## src/rtl/sram_arb_pkg.sv

```systemverilog
// sram_arb_pkg
//   Shared definitions for the SRAM arbiter: FSM state encoding, the command
//   codes understood by sram_interface, and the split of the 19-bit request
//   address into the half-select bit and the 18-bit word address.
package sram_arb_pkg;

   typedef enum logic [1:0] {
      ST_IDLE  = 2'd0,
      ST_ISSUE = 2'd1,
      ST_WAIT  = 2'd2,
      ST_DONE  = 2'd3
   } arb_state_t;

   localparam logic [1:0] CMD_IDLE  = 2'd0;
   localparam logic [1:0] CMD_READ  = 2'd1;
   localparam logic [1:0] CMD_WRITE = 2'd2;

   localparam int ADDR_W   = 19;
   localparam int DATA_W   = 16;
   localparam int CS_BIT   = 18;
   localparam int WORD_MSB = 17;

   function automatic logic [1:0] op_to_cmd(input logic wr);
      return wr ? CMD_WRITE : CMD_READ;
   endfunction

endpackage

```

## src/rtl/sram_arb_rr.sv

```systemverilog
// sram_arb_rr
//   Two-way request picker.
//   Ports:
//     valid0_i, valid1_i : request pending on port 0 / port 1
//     ptr_i              : port preferred when both request (round-robin pointer)
//     fixed_i            : 1 = port 0 always wins a tie, ptr_i ignored
//     any_o              : at least one request pending
//     grant_o            : index of the winning port (valid only when any_o)
module sram_arb_rr (
   input  logic valid0_i,
   input  logic valid1_i,
   input  logic ptr_i,
   input  logic fixed_i,
   output logic any_o,
   output logic grant_o
);

   always_comb begin
      any_o   = valid0_i | valid1_i;
      grant_o = 1'b0;
      if (valid0_i && valid1_i) begin
         grant_o = fixed_i ? 1'b0 : ptr_i;
      end else if (valid1_i) begin
         grant_o = 1'b1;
      end
   end

endmodule

```

## src/rtl/sram_arbiter.sv

```systemverilog
// sram_arbiter
//   Shares the single sram_interface port between the sensor logger (port 0)
//   and the telemetry readback path (port 1). One transaction at a time:
//   IDLE -> ISSUE -> WAIT -> DONE -> IDLE.
//   Ports:
//     CLK_48MHZ, RESET            : clock, asynchronous active-high reset
//     REQn_VALID/WRITE/ADDR/WDATA : request from port n (held until REQn_READY)
//     REQn_READY                  : one-cycle accept pulse
//     REQn_DONE, REQn_RDATA       : completion pulse; read data held between reads
//     SRAM_CMD/ADDR/CS/WDATA      : command side of sram_interface
//     SRAM_STATUS, SRAM_RDATA     : busy flag and read data from sram_interface
//     ERR_TIMEOUT                 : sticky transaction-timeout flag
//   Build option: define SRAM_ARB_TIMEOUT_EN to abort a transaction that spends
//   TIMEOUT_CYCLES in ISSUE+WAIT; otherwise the FSM waits on SRAM_STATUS forever
//   and ERR_TIMEOUT is tied 0.
module sram_arbiter
   import sram_arb_pkg::*;
#(
   parameter int FIXED_PRIO     = 0,
   parameter int TIMEOUT_CYCLES = 64
) (
   input  logic              CLK_48MHZ,
   input  logic              RESET,
   input  logic              REQ0_VALID,
   input  logic              REQ0_WRITE,
   input  logic [ADDR_W-1:0] REQ0_ADDR,
   input  logic [DATA_W-1:0] REQ0_WDATA,
   output logic              REQ0_READY,
   output logic              REQ0_DONE,
   output logic [DATA_W-1:0] REQ0_RDATA,
   input  logic              REQ1_VALID,
   input  logic              REQ1_WRITE,
   input  logic [ADDR_W-1:0] REQ1_ADDR,
   input  logic [DATA_W-1:0] REQ1_WDATA,
   output logic              REQ1_READY,
   output logic              REQ1_DONE,
   output logic [DATA_W-1:0] REQ1_RDATA,
   output logic [1:0]        SRAM_CMD,
   output logic [WORD_MSB:0] SRAM_ADDR,
   output logic              SRAM_CS,
   output logic [DATA_W-1:0] SRAM_WDATA,
   input  logic              SRAM_STATUS,
   input  logic [DATA_W-1:0] SRAM_RDATA,
   output logic              ERR_TIMEOUT
);

   arb_state_t        state_q, state_d;
   logic              ptr_q, ptr_d;      // port preferred on the next tie
   logic              win_q, win_d;      // port owning the current transaction
   logic              wr_q, wr_d;
   logic [ADDR_W-1:0] addr_q, addr_d;
   logic [DATA_W-1:0] wdata_q, wdata_d;
   logic [DATA_W-1:0] rdata0_q, rdata0_d;
   logic [DATA_W-1:0] rdata1_q, rdata1_d;
   logic              any_valid, grant;
   logic              timeout_hit;

   sram_arb_rr u_rr (
      .valid0_i (REQ0_VALID),
      .valid1_i (REQ1_VALID),
      .ptr_i    (ptr_q),
      .fixed_i  (FIXED_PRIO != 0),
      .any_o    (any_valid),
      .grant_o  (grant)
   );

`ifdef SRAM_ARB_TIMEOUT_EN
   localparam int CNT_W = $clog2(TIMEOUT_CYCLES + 1);
   logic [CNT_W-1:0] cnt_q, cnt_d;
   logic             err_q;

   // Counts cycles spent in ISSUE+WAIT; cleared whenever the FSM is elsewhere.
   always_comb begin
      cnt_d = '0;
      if (state_q == ST_ISSUE || state_q == ST_WAIT) begin
         cnt_d = cnt_q + 1'b1;
      end
   end

   assign timeout_hit = (state_q == ST_ISSUE || state_q == ST_WAIT) &&
                        (cnt_q == CNT_W'(TIMEOUT_CYCLES - 1));

   always_ff @(posedge CLK_48MHZ or posedge RESET) begin
      if (RESET) begin
         cnt_q <= '0;
         err_q <= 1'b0;
      end else begin
         cnt_q <= cnt_d;
         err_q <= err_q | timeout_hit;
      end
   end

   assign ERR_TIMEOUT = err_q;
`else
   // Timeout disabled; the parameter stays referenced so both builds share
   // one parameter list.
   assign timeout_hit = 1'b0 & (TIMEOUT_CYCLES > 0);
   assign ERR_TIMEOUT = 1'b0;
`endif

   always_comb begin
      state_d    = state_q;
      ptr_d      = ptr_q;
      win_d      = win_q;
      wr_d       = wr_q;
      addr_d     = addr_q;
      wdata_d    = wdata_q;
      rdata0_d   = rdata0_q;
      rdata1_d   = rdata1_q;
      REQ0_READY = 1'b0;
      REQ1_READY = 1'b0;
      case (state_q)
         ST_IDLE: begin
            // A busy sram_interface (left over from an aborted cycle) blocks grants.
            if (any_valid && !SRAM_STATUS) begin
               win_d   = grant;
               state_d = ST_ISSUE;
               if (grant) begin
                  REQ1_READY = 1'b1;
                  wr_d       = REQ1_WRITE;
                  addr_d     = REQ1_ADDR;
                  wdata_d    = REQ1_WDATA;
               end else begin
                  REQ0_READY = 1'b1;
                  wr_d       = REQ0_WRITE;
                  addr_d     = REQ0_ADDR;
                  wdata_d    = REQ0_WDATA;
               end
            end
         end
         ST_ISSUE: begin
            // Leaving ISSUE drops SRAM_CMD, so the command is never seen again
            // once sram_interface returns idle.
            if (timeout_hit) begin
               state_d = ST_DONE;
            end else if (SRAM_STATUS) begin
               state_d = ST_WAIT;
            end
         end
         ST_WAIT: begin
            if (timeout_hit) begin
               state_d = ST_DONE;
            end else if (!SRAM_STATUS) begin
               state_d = ST_DONE;
               // Capture here so the data is visible in the same cycle as DONE.
               if (!wr_q) begin
                  if (win_q) begin
                     rdata1_d = SRAM_RDATA;
                  end else begin
                     rdata0_d = SRAM_RDATA;
                  end
               end
            end
         end
         ST_DONE: begin
            ptr_d   = ~win_q;
            state_d = ST_IDLE;
         end
         default: state_d = ST_IDLE;
      endcase
   end

   always_ff @(posedge CLK_48MHZ or posedge RESET) begin
      if (RESET) begin
         state_q  <= ST_IDLE;
         ptr_q    <= 1'b0;
         win_q    <= 1'b0;
         wr_q     <= 1'b0;
         addr_q   <= '0;
         wdata_q  <= '0;
         rdata0_q <= '0;
         rdata1_q <= '0;
      end else begin
         state_q  <= state_d;
         ptr_q    <= ptr_d;
         win_q    <= win_d;
         wr_q     <= wr_d;
         addr_q   <= addr_d;
         wdata_q  <= wdata_d;
         rdata0_q <= rdata0_d;
         rdata1_q <= rdata1_d;
      end
   end

   assign SRAM_CMD   = (state_q == ST_ISSUE) ? op_to_cmd(wr_q) : CMD_IDLE;
   assign SRAM_ADDR  = addr_q[WORD_MSB:0];
   assign SRAM_CS    = addr_q[CS_BIT];
   assign SRAM_WDATA = wdata_q;
   assign REQ0_DONE  = (state_q == ST_DONE) && !win_q;
   assign REQ1_DONE  = (state_q == ST_DONE) && win_q;
   assign REQ0_RDATA = rdata0_q;
   assign REQ1_RDATA = rdata1_q;

endmodule
```

## config.mk

```make
export PLATFORM = ihp-sg13g2
export DESIGN_NAME = sram_arbiter
export DESIGN_NICKNAME = d
export VERILOG_FILES = /design/src/rtl/sram_arb_pkg.sv /design/src/rtl/sram_arb_rr.sv /design/src/rtl/sram_arbiter.sv
export SDC_FILE = /design/constraint.sdc
export NUM_CORES = 1
export LEC_CHECK = 0
export BUFFER_PORTS_ARGS = -buffer_cell sg13g2_buf_2
export CORE_ASPECT_RATIO = 2
export CORE_UTILIZATION = 43
export CTS_BUF_LIST = sg13g2_buf_16
export DETAILED_ROUTE_END_ITERATION = 6
export PLACE_DENSITY = 0.75
export SLEW_MARGIN = 20
export SYNTH_ARGS = -nofsm -noshare
export SYNTH_HDL_FRONTEND = slang
export SYNTH_SLANG_ARGS = --single-unit
```

## constraint.sdc

```tcl
create_clock -name CLK_48MHZ -period 2.3 [get_ports CLK_48MHZ]
set_clock_uncertainty 0.2 [all_clocks]
set_input_delay 0.69 -clock CLK_48MHZ [delete_from_list [all_inputs] [get_ports CLK_48MHZ]]
set_output_delay 0.69 -clock CLK_48MHZ [all_outputs]
set_load 0.1 [all_outputs]
```

# Word-level counts from Yosys, hierarchy flattened

Cells that the tools add are included.
Widths: inputs -> output; s select.

Eq/ne operators: 6
Muxes and demuxes: 17
Bitwise gates (word level): 4
Reductions and logical operators: 11

Operator list:

| operator           | count |
|---|---|
| $mux 19            | 1 |
| $mux 16            | 1 |
| $mux 2             | 5 |
| $mux 1             | 9 |
| $pmux 2 s4         | 1 |
| $reduce_and 4->1   | 2 |
| $ne 2x2->1 const B | 3 |
| $eq 2x2->1 const B | 2 |
| $logic_and 1x1->1  | 4 |
| $not 1->1          | 3 |
| $reduce_and 3->1   | 1 |
| $eq 2x1->1 const B | 1 |
| $logic_not 1->1    | 2 |
| $logic_not 2->1    | 1 |
| $reduce_and 2->1   | 1 |
| $or 1x1->1         | 1 |

Flip-flop bits (word level): 72
Bits of input ports: 93
Output and inout port bits: 74
Logic and storage cells: 46

# Depth between registers and ports, before layout

Gate-level depths: netlist of the first run.

Word-level depth: 5
Gate-level depth with buffers: 5

# Cells and area by module

Synthesis of the first run repeated with hierarchy kept, for this count alone.

Cells, all modules: 218
Area total of the unflattened synthesis: 5909.5 sq um

Modules (own cells, without submodules):

| module       | instances | cells each | area each (sq um) |
|---|---|---|---|
| sram_arbiter | 1         | 214        | 5871.4 |
| sram_arb_rr  | 1         | 4          | 38.1 |

# Worst setup path before layout of the first run

No wires, ideal clock.

Path type: input-to-output
Start point: input port SRAM_STATUS
End point: output port REQ1_READY
Arrival: 1.193 ns
Path slack: 0.217 ns
Cell stages on the path: 3
Path buffers: 1
Cells stage by stage: nor3_2 -> and3_2 -> buf_2

Word-level cells in the longest chain between the ends: 4

Ends and longest elaborated chain:

| what              | RTL line            | source |
|---|---|---|
| start, declared   | sram_arbiter.sv:42  | `input logic SRAM_STATUS,` |
| $logic_not 1->1   | -                   |  |
| $logic_and 1x1->1 | sram_arbiter.sv:115 | `if (any_valid && !SRAM_STATUS) begin` |
| $mux 1            | sram_arbiter.sv:115 |  |
| $mux 1            | sram_arbiter.sv:112 | `case (state_q)` |
| end, declared     | sram_arbiter.sv:35  | `output logic REQ1_READY,` |

No other way between the ends.

# Worst setup path after layout of the first run

Ends and elaborated chain as after synthesis.

==> results of run 1 <==
## path summary, 6_finish.rpt
path	start	endpoint	slack [ns]	cells past startpoint
worst max-delay path	SRAM_STATUS	REQ1_READY	0.18	4
worst min-delay path	addr_q[2]	addr_q[2]	0.08	2
worst max register to register	state_q[0]	addr_q[5]	0.62	7
worst min register to register	addr_q[2]	addr_q[2]	0.08	2
max in group asynchronous	RESET	SRAM_WDATA[11]	0.87	4
min in group asynchronous	RESET	REQ0_RDATA[12]	0.55	2
## power breakdown
part           internal [W]  total, W  switching (W)
Combinational      0.000559   0.00274        0.00218
Clock               0.00107   0.00149       0.000415
Sequential          0.00241   0.00260       0.000192
Total               0.00404   0.00683        0.00278
## tightest hold or removal path, stage by stage, from the launching register on
cell and delay, ns:
dfrbpq_1 0.17, a21oi_1 0.04, a221oi_1 0.03
## metal layers
metal | up-vias | share of wire, % | GRT usage [%]
Metal4 | 0 | 2.3 | 0.0604
Metal3 | 52 | 42 | 12.2
Metal5 | - | 0 | 0
Metal1 | 1475 | - | -
Metal2 | 1265 | 56 | 23.0
## cell usage in the layout (no fill, tap or decap), types with 3 or more instances in the layout
cell type	instances
a21oi_1	38
a221oi_1	36
buf_1	41
buf_16	19
buf_2	166
dfrbpq_1	72
inv_1	81
mux2_1	32
nor2_1	3
nor2b_1	3
## registers in the layout (all words and copies together), names as in the netlist
name	count
wr_q	1
REQ1_RDATA	16
SRAM_WDATA	16
state_q	2
REQ0_RDATA	16
addr_q	19
ptr_q	1
win_q	1
## through the flow
step | hold WS, ns | area, µm² | setup slack [ns] | std cells | total power, W
2_1_floorplan | 0.0857 | 5960 | 0.217 | 295 | 0.00475
3_3_place_gp | 0.0771 | 7490 | 0.195 | 483 | 0.00533
3_5_place_dp | 0.0786 | 7490 | 0.134 | 483 | 0.00536
4_1_cts | 0.0879 | 8310 | 0.181 | 508 | 0.00687
5_1_grt | 0.104 | 8310 | 0.136 | 508 | 0.00703
6_report | 0.0833 | 8310 | 0.178 | 508 | 0.00683
## kinds of logic after synthesis
logic type             synth area share [%]
buffers and inverters                  12.8
other                                 0.122
and+or+nand+nor                        3.11
muxes                                  9.75
DFF                                    59.2
AOI/OAI and AO/OA                      15.0
## final cells by class
type / instances / area [µm²]
clock inverters: 8 / 43.5
tie cells: 1 / 7.26
clock buffers: 17 / 771
flip-flops and latches: 72 / 3530
fillers: 660 / 5110
inverters: 74 / 405
multi-input cells: 127 / 1660
repair buffers: 209 / 1890
==> summary.txt, run 1 <==
Vias per inst - 5.50
Failing checks - fanout limit
Area Growth Syn to Fin - 39.5%
Setup violators final - 0
Netlist Area Pre-Place - 5950 µm²
Main flop type after synthesis - dfrbpq_1
Crit-path leading delay family - simple AND/OR/NAND/NOR gates
Detailed placement HPWL - 12.1 mm
Initial antenna violation count - 0
Post-synth cell types - 23
Dominant cells by area after synthesis - dfrbpq_1, mux2_1, a221oi_1
Row count - 43
Routed WL per cell - 28.5 µm
Synth warnings - 1
Post-Synthesis Net Count - 388
Total grt overflow - 0
1st-pass router iterations - 4
Max IR drop VDD - 13.2 mV
DIE WIDTH - 118 µm
I/O Buffers - 165
CTS Sinks - 72
Core Util, Final - 61.9%
Max Clk Rate - 0.471 GHz
Cell with the most instances after synthesis - inv_1
CTS Hold Bufs - 0
Sequential fraction of the synthesis area - 59.2%
Die ar. - 23800 µm²
Reg clk slew, reported paths - 0.02 ns
Via Count - 2792
Core ar. - 13400 µm²
First-pass GRT wire length - 21.4 mm
Total track usage - 8.46%
WL Metal4 - 338 µm
Crit path max fanout - 5
Top cell type's share of synthesized area - 59.2%
Inserted Diodes - 0
Worst-margin pin slew - 0.317 ns
Vias in the first global route - 2980
Worst skew pair latency - 0.21 ns
Die H - 201 µm
Antenna viol nets, final - 0
Worst path max stage delay - 0.24 ns
Crit share post-route - 92.3%
Worst EP required - 1.41 ns
CP endpoint kind - output port
Top post-synthesis cells by count - inv_1, dfrbpq_1, a21oi_1, a221oi_1, mux2_1
Largest net degree at the start of global routing - 17
Syn_area_per_cell - 20.2 µm²
TritonCTS buffer count - 17
Share of layout cells above drive strength 1 - 37.2%
Worst Path Buf+Inv - 2
Slew HR - 87.3%
Post CTS Setup Buffer Count - 0
CTS root buf - buf_16
PD cells - 822 nW/µm²
Critical Path AT - 1.23 ns
Hold crit path type - flip-flop to flip-flop
Fin nets - 595
Total Wirelength - 14.5 mm
#FFs+latches synth - 72
Io pins - 167
Max Cap Violations - 0
Critical setup path kind - input port to output port
Cell breakdown of the critical path - buf_2 > nor3_2 > and3_2 > buf_16
Pins over their fanout limit - 1
Metal2 wire length - 8.03 mm
Final Hold Vio Count - 0
Unrepaired setup endpoints after global routing - false
Drt drc - 0
Cells after Synth - 295
Setup TNS - 0 ns
Tmin final - 2.12 ns
Iteration-0 DRC Markers - 251
Well-Tap Cells - 0
Highest-delay cell along the critical path - and3_2
Max Root-Sink Buffers - 2
Gp weighted congestion - 0.555
Leak - 391 nW
Fin. max-slew vios - 0
Cell taking the most area after synthesis - dfrbpq_1
Initial Util - 44.4%
Startpoint types - input port
Status - finished with violations
Metal3 wire length - 6.09 mm
CTS tree - done
Post_cts resized - 0
H-tree level count - 4
Note: power is estimated with default switching activity, not from simulation.
==> run 2, diff against run 1 <==
--- a/config.mk
+++ b/config.mk
@@ -5,12 +5,13 @@
 export SDC_FILE = /design/constraint.sdc
 export NUM_CORES = 1
 export LEC_CHECK = 0
-export BUFFER_PORTS_ARGS = -buffer_cell sg13g2_buf_2
 export CORE_ASPECT_RATIO = 2
-export CORE_UTILIZATION = 43
+export CORE_UTILIZATION = 55
 export CTS_BUF_LIST = sg13g2_buf_16
 export DETAILED_ROUTE_END_ITERATION = 6
+export DONT_BUFFER_PORTS = 1
 export PLACE_DENSITY = 0.75
+export SKIP_LAST_GASP = 1
 export SLEW_MARGIN = 20
 export SYNTH_ARGS = -nofsm -noshare
 export SYNTH_HDL_FRONTEND = slang
==> summary.txt, run 2 (synthesized netlist as in run 1, its figures left out) <==
Status - finished with violations (unchanged)
Failing checks - fanout limit (unchanged)
Worst-margin pin slew - 0.471 ns (was 0.317 ns)
Critical Path AT - 1.23 ns (about the same)
CTS root buf - buf_16 (unchanged)
Layout fillers - 494 (was 660)
Max Clk Rate - 0.472 GHz (was 0.471 GHz)
Startpoint types - input port (unchanged)
Max Root-Sink Buffers - 2 (unchanged)
Die H - 182 µm (was 201 µm)
Largest net degree at the start of global routing - 17 (unchanged)
Reg clk slew, reported paths - 0.02 ns (about the same)
Post CTS Setup Buffer Count - 0 (unchanged)
Iteration-0 DRC Markers - 157 (was 251)
Total Wirelength - 12.6 mm (was 14.5 mm)
Critical setup path kind - input port to output port (unchanged)
R2r startpoint - state_q[0] (unchanged)
1st-pass router iterations - 4 (unchanged)
Share of layout cells above drive strength 1 - 7.31% (was 37.2%)
Total grt overflow - 0 (unchanged)
Pins over their fanout limit - 1 (unchanged)
Initial Util - 56.8% (was 44.4%)
Worst path max stage delay - 0.38 ns (was 0.24 ns)
Routed WL per cell - 37.0 µm (was 28.5 µm)
Gp weighted congestion - 0.572 (was 0.555)
Depth of the most critical reg-to-reg path - 5 (was 7)
Commonest non-fill, non-tap cell in the layout - inv_1 (was buf_2)
Worst EP required - 1.41 ns (about the same)
Reg2reg end - SRAM_WDATA[13] (was addr_q[5])
Via Count - 2257 (was 2792)
Crit share post-route - 92.1% (was 92.3%)
Max reg flops - 19 (unchanged)
Io pins - 167 (unchanged)
Post_cts resized - 0 (unchanged)
H-tree level count - 4 (unchanged)
Crit path from - SRAM_STATUS (unchanged)
Design area - 6750 µm² (was 8310 µm²)
Core Util, Final - 64.4% (was 61.9%)
Core ar. - 10500 µm² (was 13400 µm²)
Crit-path leading delay family - simple AND/OR/NAND/NOR gates (unchanged)
Drt drc - 0 (unchanged)
Max Cap Violations - 0 (unchanged)
Fin nets - 429 (was 595)
Highest-delay cell along the critical path - and3_2 (unchanged)
Crit path max fanout - 6 (was 5)
Detailed placement HPWL - 10.3 mm (was 12.1 mm)
DIE WIDTH - 109 µm (was 118 µm)
Leak - 284 nW (was 391 nW)
Worst Path Buf+Inv - 0 (was 2)
Max IR drop VDD - 13.2 mV (about the same)
Row count - 38 (was 43)
Dpl cell area - 5930 µm² (was 7490 µm²)
Metal3 Use GR - 13.0% (was 12.2%)
Reg with most FFs - addr_q (unchanged)
I/O Buffers - 0 (was 165)
Cell breakdown of the critical path - nor3_2 > and3_2 (was buf_2 > nor3_2 > and3_2 > buf_16)
Setup TNS - 0 ns (unchanged)
Die ar. - 19800 µm² (was 23800 µm²)
Vias per inst - 6.60 (was 5.50)
Total track usage - 9.16% (was 8.46%)
Setup crit end - REQ1_READY (unchanged)
PD cells - 952 nW/µm² (was 822 nW/µm²)
Fin. max-slew vios - 0 (unchanged)
Tmin final - 2.12 ns (about the same)
Area Growth Syn to Fin - 13.3% (was 39.5%)
Final Hold Vio Count - 0 (unchanged)
Unrepaired setup endpoints after global routing - false (unchanged)
Metal2 GRT Util - 25.3% (was 23.0%)
Inserted Diodes - 0 (unchanged)
CTS tree - done (unchanged)
TritonCTS buffer count - 17 (unchanged)
Well-Tap Cells - 0 (unchanged)
Most frequent cells in the layout - inv_1, dfrbpq_1, buf_1 (was buf_2, inv_1, dfrbpq_1)
Initial antenna violation count - 0 (unchanged)
GR peak layer - Metal2 (unchanged)
CTS Sinks - 72 (unchanged)
Hold crit path type - flip-flop to flip-flop (unchanged)
CP endpoint kind - output port (unchanged)
Worst reg2reg setup slack - 0.61 ns (was 0.62 ns)
Setup violators final - 0 (unchanged)
Vias in the first global route - 2454 (was 2980)
GRT Metal4 Usage - 0.0975% (was 0.0604%)
Antenna viol nets, final - 0 (unchanged)
Slew HR - 81.2% (was 87.3%)
First-pass GRT wire length - 19.1 mm (was 21.4 mm)
Worst hold slack - 0.125 ns (was 0.0833 ns)
Number of stages on the worst setup path - 2 (was 4)
Worst skew pair latency - 0.20 ns (was 0.21 ns)
CTS Hold Bufs - 0 (unchanged)
run 2: changes by cell type in the layout (fill, tap and decap cells not counted):
cell / previous run / this run
buf_2: 166 / 3
buf_1: 41 / 39
buf_16: 19 / 17
buf_8: 0 / 1
run 2: how the worst min path moves through the flow:
| stage | startpoint | end | cells after the start |
|---|---|---|---|
| after floorplan | wr_q | wr_q | 2 |
| after global placement | wr_q | wr_q | 2 |
| after detailed placement | ptr_q | ptr_q | 1 |
| after CTS | ptr_q | ptr_q | 1 |
| after global routing | ptr_q | ptr_q | 1 |
| final | ptr_q | ptr_q | 1 |
run 2: through the flow:
step | power (W) | worst slack (ns) | cells
floorplan | 0.00475 | 0.217 | 295
global placement | 0.00493 | 0.208 | 317
detailed placement | 0.00496 | 0.174 | 317
CTS | 0.00646 | 0.173 | 342
global route | 0.00661 | 0.127 | 342
finish | 0.00643 | 0.183 | 342
run 2: area by class of cell:
class / count / area (µm²) / area share, %
inverter: 74 / 405 / 6.00
tie: 1 / 7.26 / 0.108
timing repair buffer: 43 / 334 / 4.95
sequential: 72 / 3530 / 52.3
multi-input combinational: 127 / 1660 / 24.6
clock inverter: 8 / 43.5 / 0.646
clock buffer: 17 / 771 / 11.4
run 2: layer usage:
metal / wire (µm) / vias to the layer above
Metal1: - / 1146
Metal4: 149 / 2
Metal2: 7280 / 1063
Metal3: 5210 / 46
Metal5: 10 / -
run 2: where the power goes:
group	internal, W	switching (W)	total (W)
Combinational	0.000251	0.000266	0.000518
Sequential	0.00241	0.00200	0.00442
Clock	0.00107	0.000415	0.00149
Total	0.00374	0.00269	0.00643
==> run 3, diff against run 2 <==
--- a/config.mk
+++ b/config.mk
@@ -5,12 +5,13 @@
 export SDC_FILE = /design/constraint.sdc
 export NUM_CORES = 1
 export LEC_CHECK = 0
+export ABC_AREA = 1
 export CORE_ASPECT_RATIO = 2
-export CORE_UTILIZATION = 55
+export CORE_UTILIZATION = 56
 export CTS_BUF_LIST = sg13g2_buf_16
 export DETAILED_ROUTE_END_ITERATION = 6
 export DONT_BUFFER_PORTS = 1
-export PLACE_DENSITY = 0.75
+export PLACE_DENSITY = 0.76
 export SKIP_LAST_GASP = 1
 export SLEW_MARGIN = 20
 export SYNTH_ARGS = -nofsm -noshare
==> summary.txt, run 3 <==
Total Wirelength - 13.8 mm (was 12.6 mm)
Most frequent cells in the layout - nand2_1, nand3_1, dfrbpq_1 (was inv_1, dfrbpq_1, buf_1)
Highest-delay cell along the critical path - buf_8 (was and3_2)
Crit-path leading delay family - simple AND/OR/NAND/NOR gates (unchanged)
Unrepaired setup endpoints after global routing - false (unchanged)
Dpl cell area - 6500 µm² (was 5930 µm²)
Metal2 wire length - 7.72 mm (was 7.28 mm)
Reg clk slew, reported paths - 0.02 ns (about the same)
Post-Synthesis Net Count - 522 (was 388)
Total grt overflow - 0 (unchanged)
Total track usage - 9.28% (was 9.16%)
Row count - 40 (was 38)
Reg with most FFs - addr_q (unchanged)
Fin nets - 560 (was 429)
Main flop type after synthesis - dfrbpq_1 (unchanged)
Syn_area_per_cell - 15.3 µm² (was 20.2 µm²)
Number of stages on the worst setup path - 6 (was 2)
Largest net degree at the start of global routing - 39 (was 17)
Crit path top cell by count - nor2_2
CTS Hold Bufs - 0 (unchanged)
Antenna viol nets, final - 0 (unchanged)
Well-Tap Cells - 0 (unchanged)
Layout fillers - 579 (was 494)
Share of layout cells above drive strength 1 - 6.55% (was 7.31%)
DIE WIDTH - 111 µm (was 109 µm)
Area Growth Syn to Fin - 11.6% (was 13.3%)
Die H - 188 µm (was 182 µm)
Fin. max-slew vios - 0 (unchanged)
Post_cts resized - 0 (unchanged)
CP endpoint kind - output port (unchanged)
Worst EP required - 1.41 ns (about the same)
Leak - 309 nW (was 284 nW)
Max Cap Violations - 0 (unchanged)
Critical Path AT - 1.17 ns (was 1.23 ns)
Core ar. - 11500 µm² (was 10500 µm²)
Post CTS Setup Buffer Count - 0 (unchanged)
Dominant cells by area after synthesis - dfrbpq_1, nand2_1, nand3_1 (was dfrbpq_1, mux2_1, a221oi_1)
Iteration-0 DRC Markers - 112 (was 157)
Initial antenna violation count - 0 (unchanged)
Cell with the most instances after synthesis - nand2_1 (was inv_1)
Vias in the first global route - 2815 (was 2454)
Crit share post-route - 89.6% (was 92.1%)
Crit path max fanout - 6 (unchanged)
Initial Util - 57.1% (was 56.8%)
Synth warnings - 1 (unchanged)
Cell taking the most area after synthesis - dfrbpq_1 (unchanged)
Critical setup path kind - input port to output port (unchanged)
Design area - 7310 µm² (was 6750 µm²)
Routed WL per cell - 29.1 µm (was 37.0 µm)
#FFs+latches synth - 72 (unchanged)
Status - finished with violations (unchanged)
Gp weighted congestion - 0.567 (was 0.572)
Worst reg2reg setup slack - 0.68 ns (was 0.61 ns)
Top post-synthesis cells by count - nand2_1, nand3_1, dfrbpq_1, inv_1, nand2b_1 (was inv_1, dfrbpq_1, a21oi_1, a221oi_1, mux2_1)
CTS tree - done (unchanged)
TritonCTS buffer count - 17 (unchanged)
H-tree level count - 4 (unchanged)
Commonest non-fill, non-tap cell in the layout - nand2_1 (was inv_1)
Failing checks - fanout limit (unchanged)
I/O Buffers - 0 (unchanged)
Drt drc - 0 (unchanged)
Setup violators final - 0 (unchanged)
Startpoint types - input port (unchanged)
Via Count - 2853 (was 2257)
Max Clk Rate - 0.485 GHz (was 0.472 GHz)
Setup TNS - 0 ns (unchanged)
Depth of the most critical reg-to-reg path - 9 (was 5)
First-pass GRT wire length - 21.0 mm (was 19.1 mm)
1st-pass router iterations - 4 (unchanged)
CTS root buf - buf_16 (unchanged)
Cell breakdown of the critical path - nor2_2 > nand2_2 > nor2_2 > inv_2 > nor2b_2 > buf_8 (was nor3_2 > and3_2)
Reg area - 3530 µm² (unchanged)
Cells after Synth - 429 (was 295)
WL Metal4 - 264 µm (was 149 µm)
Worst path max stage delay - 0.12 ns (was 0.38 ns)
Metal3 wire length - 5.80 mm (was 5.21 mm)
Pins over their fanout limit - 1 (unchanged)
PD cells - 926 nW/µm² (was 952 nW/µm²)
Max IR drop VDD - 5.98 mV (was 13.2 mV)
Slew HR - 81.0% (was 81.2%)
Inserted Diodes - 0 (unchanged)
Max reg flops - 19 (unchanged)
CTS Sinks - 72 (unchanged)
Post-synth cell types - 20 (was 23)
Sequential fraction of the synthesis area - 53.9% (was 59.2%)
Worst-margin pin slew - 0.475 ns (was 0.471 ns)
Hold crit path type - flip-flop to flip-flop (unchanged)
Worst Path Buf+Inv - 2 (was 0)
Max Root-Sink Buffers - 2 (unchanged)
Io pins - 167 (unchanged)
Hold Path Depth - 2 (was 1)
Netlist Area Pre-Place - 6550 µm² (was 5950 µm²)
Detailed placement HPWL - 11.2 mm (was 10.3 mm)
Tmin final - 2.06 ns (was 2.12 ns)
Worst skew pair latency - 0.21 ns (was 0.20 ns)
Die ar. - 21000 µm² (was 19800 µm²)
Vias per inst - 6.03 (was 6.60)
Area occupied by multi-input gates - 2240 µm² (was 1660 µm²)
Final Hold Vio Count - 0 (unchanged)
Top cell type's share of synthesized area - 53.9% (was 59.2%)
run 3: cell count changes after synthesis, sizes merged, moves of 14 or more:
cell and delta:
a21oi -36, a221oi -36, inv -14, mux2 -32
nand2 +106, nand2b +35, nand3 +75, o21ai +32
run 3: cell families (layout without fill, tap and decap cells):
kind of cell / count (synthesis) / in the layout / share of synthesized area [%]
AOI/OAI and AO/OA: 34 / 34 / 4.71
xor gates and xnor gates: 1 / 1 / 0.222
buffers and inverters: 89 / 133 / 11.8
DFF: 72 / 72 / 53.9
other: 1 / 1 / 0.111
and+or+nand+nor: 232 / 232 / 29.3
run 3: worst paths after layout:
check	start	end
max	SRAM_STATUS	REQ0_READY
min	ptr_q	ptr_q
max reg2reg	state_q[0]	SRAM_WDATA[13]
min reg2reg	ptr_q	ptr_q
max in group asynchronous	RESET	state_q[0]
min in group asynchronous	RESET	addr_q[9]
run 3: report_power, final:
group	internal (W)	switching, W
logic	0.000261	0.000422
registers	0.00249	0.00211
clock network	0.00107	0.000414
total	0.00382	0.00295
run 3: through the flow:
stage | std cells | util [%] | worst slack (ns) | total power (W) | hold slack, ns
6_report | 473 | 63.7 | 0.240 | 0.00677 | 0.0927
5_1_grt | 473 | 63.7 | 0.190 | 0.00699 | 0.103
4_1_cts | 473 | 63.7 | 0.230 | 0.00681 | 0.0950
3_5_place_dp | 448 | 56.6 | 0.238 | 0.00530 | 0.0881
3_3_place_gp | 448 | 56.6 | 0.260 | 0.00527 | 0.0863
2_1_floorplan | 429 | - | 0.0130 | 0.00508 | 0.0743
run 3: worst reg2reg max path: stages (launching register included):
cell      delay, ns
dfrbpq_1       0.22
nor2_2         0.11
nand2_2        0.06
nor2_2         0.07
buf_1          0.17
buf_1          0.15
buf_1          0.17
buf_1          0.20
nand3_1        0.11
nand2_1        0.04
run 3: area by class of cell:
type	instances	share of cell area (%)
repair buffers	48	5.24
inverters	60	4.57
clock inverters	8	0.596
flip-flops and latches	72	48.3
clock buffers	17	10.5
multi-input cells	267	30.7
tie cells	1	0.0993
run 3: layer usage:
| layer | part of all wire (%) | track usage, % |
|---|---|---|
| Metal5 | 0 | 0 |
| Metal3 | 42 | 13.3 |
| Metal2 | 56 | 25.1 |
| Metal4 | 1.9 | 0.0222 |
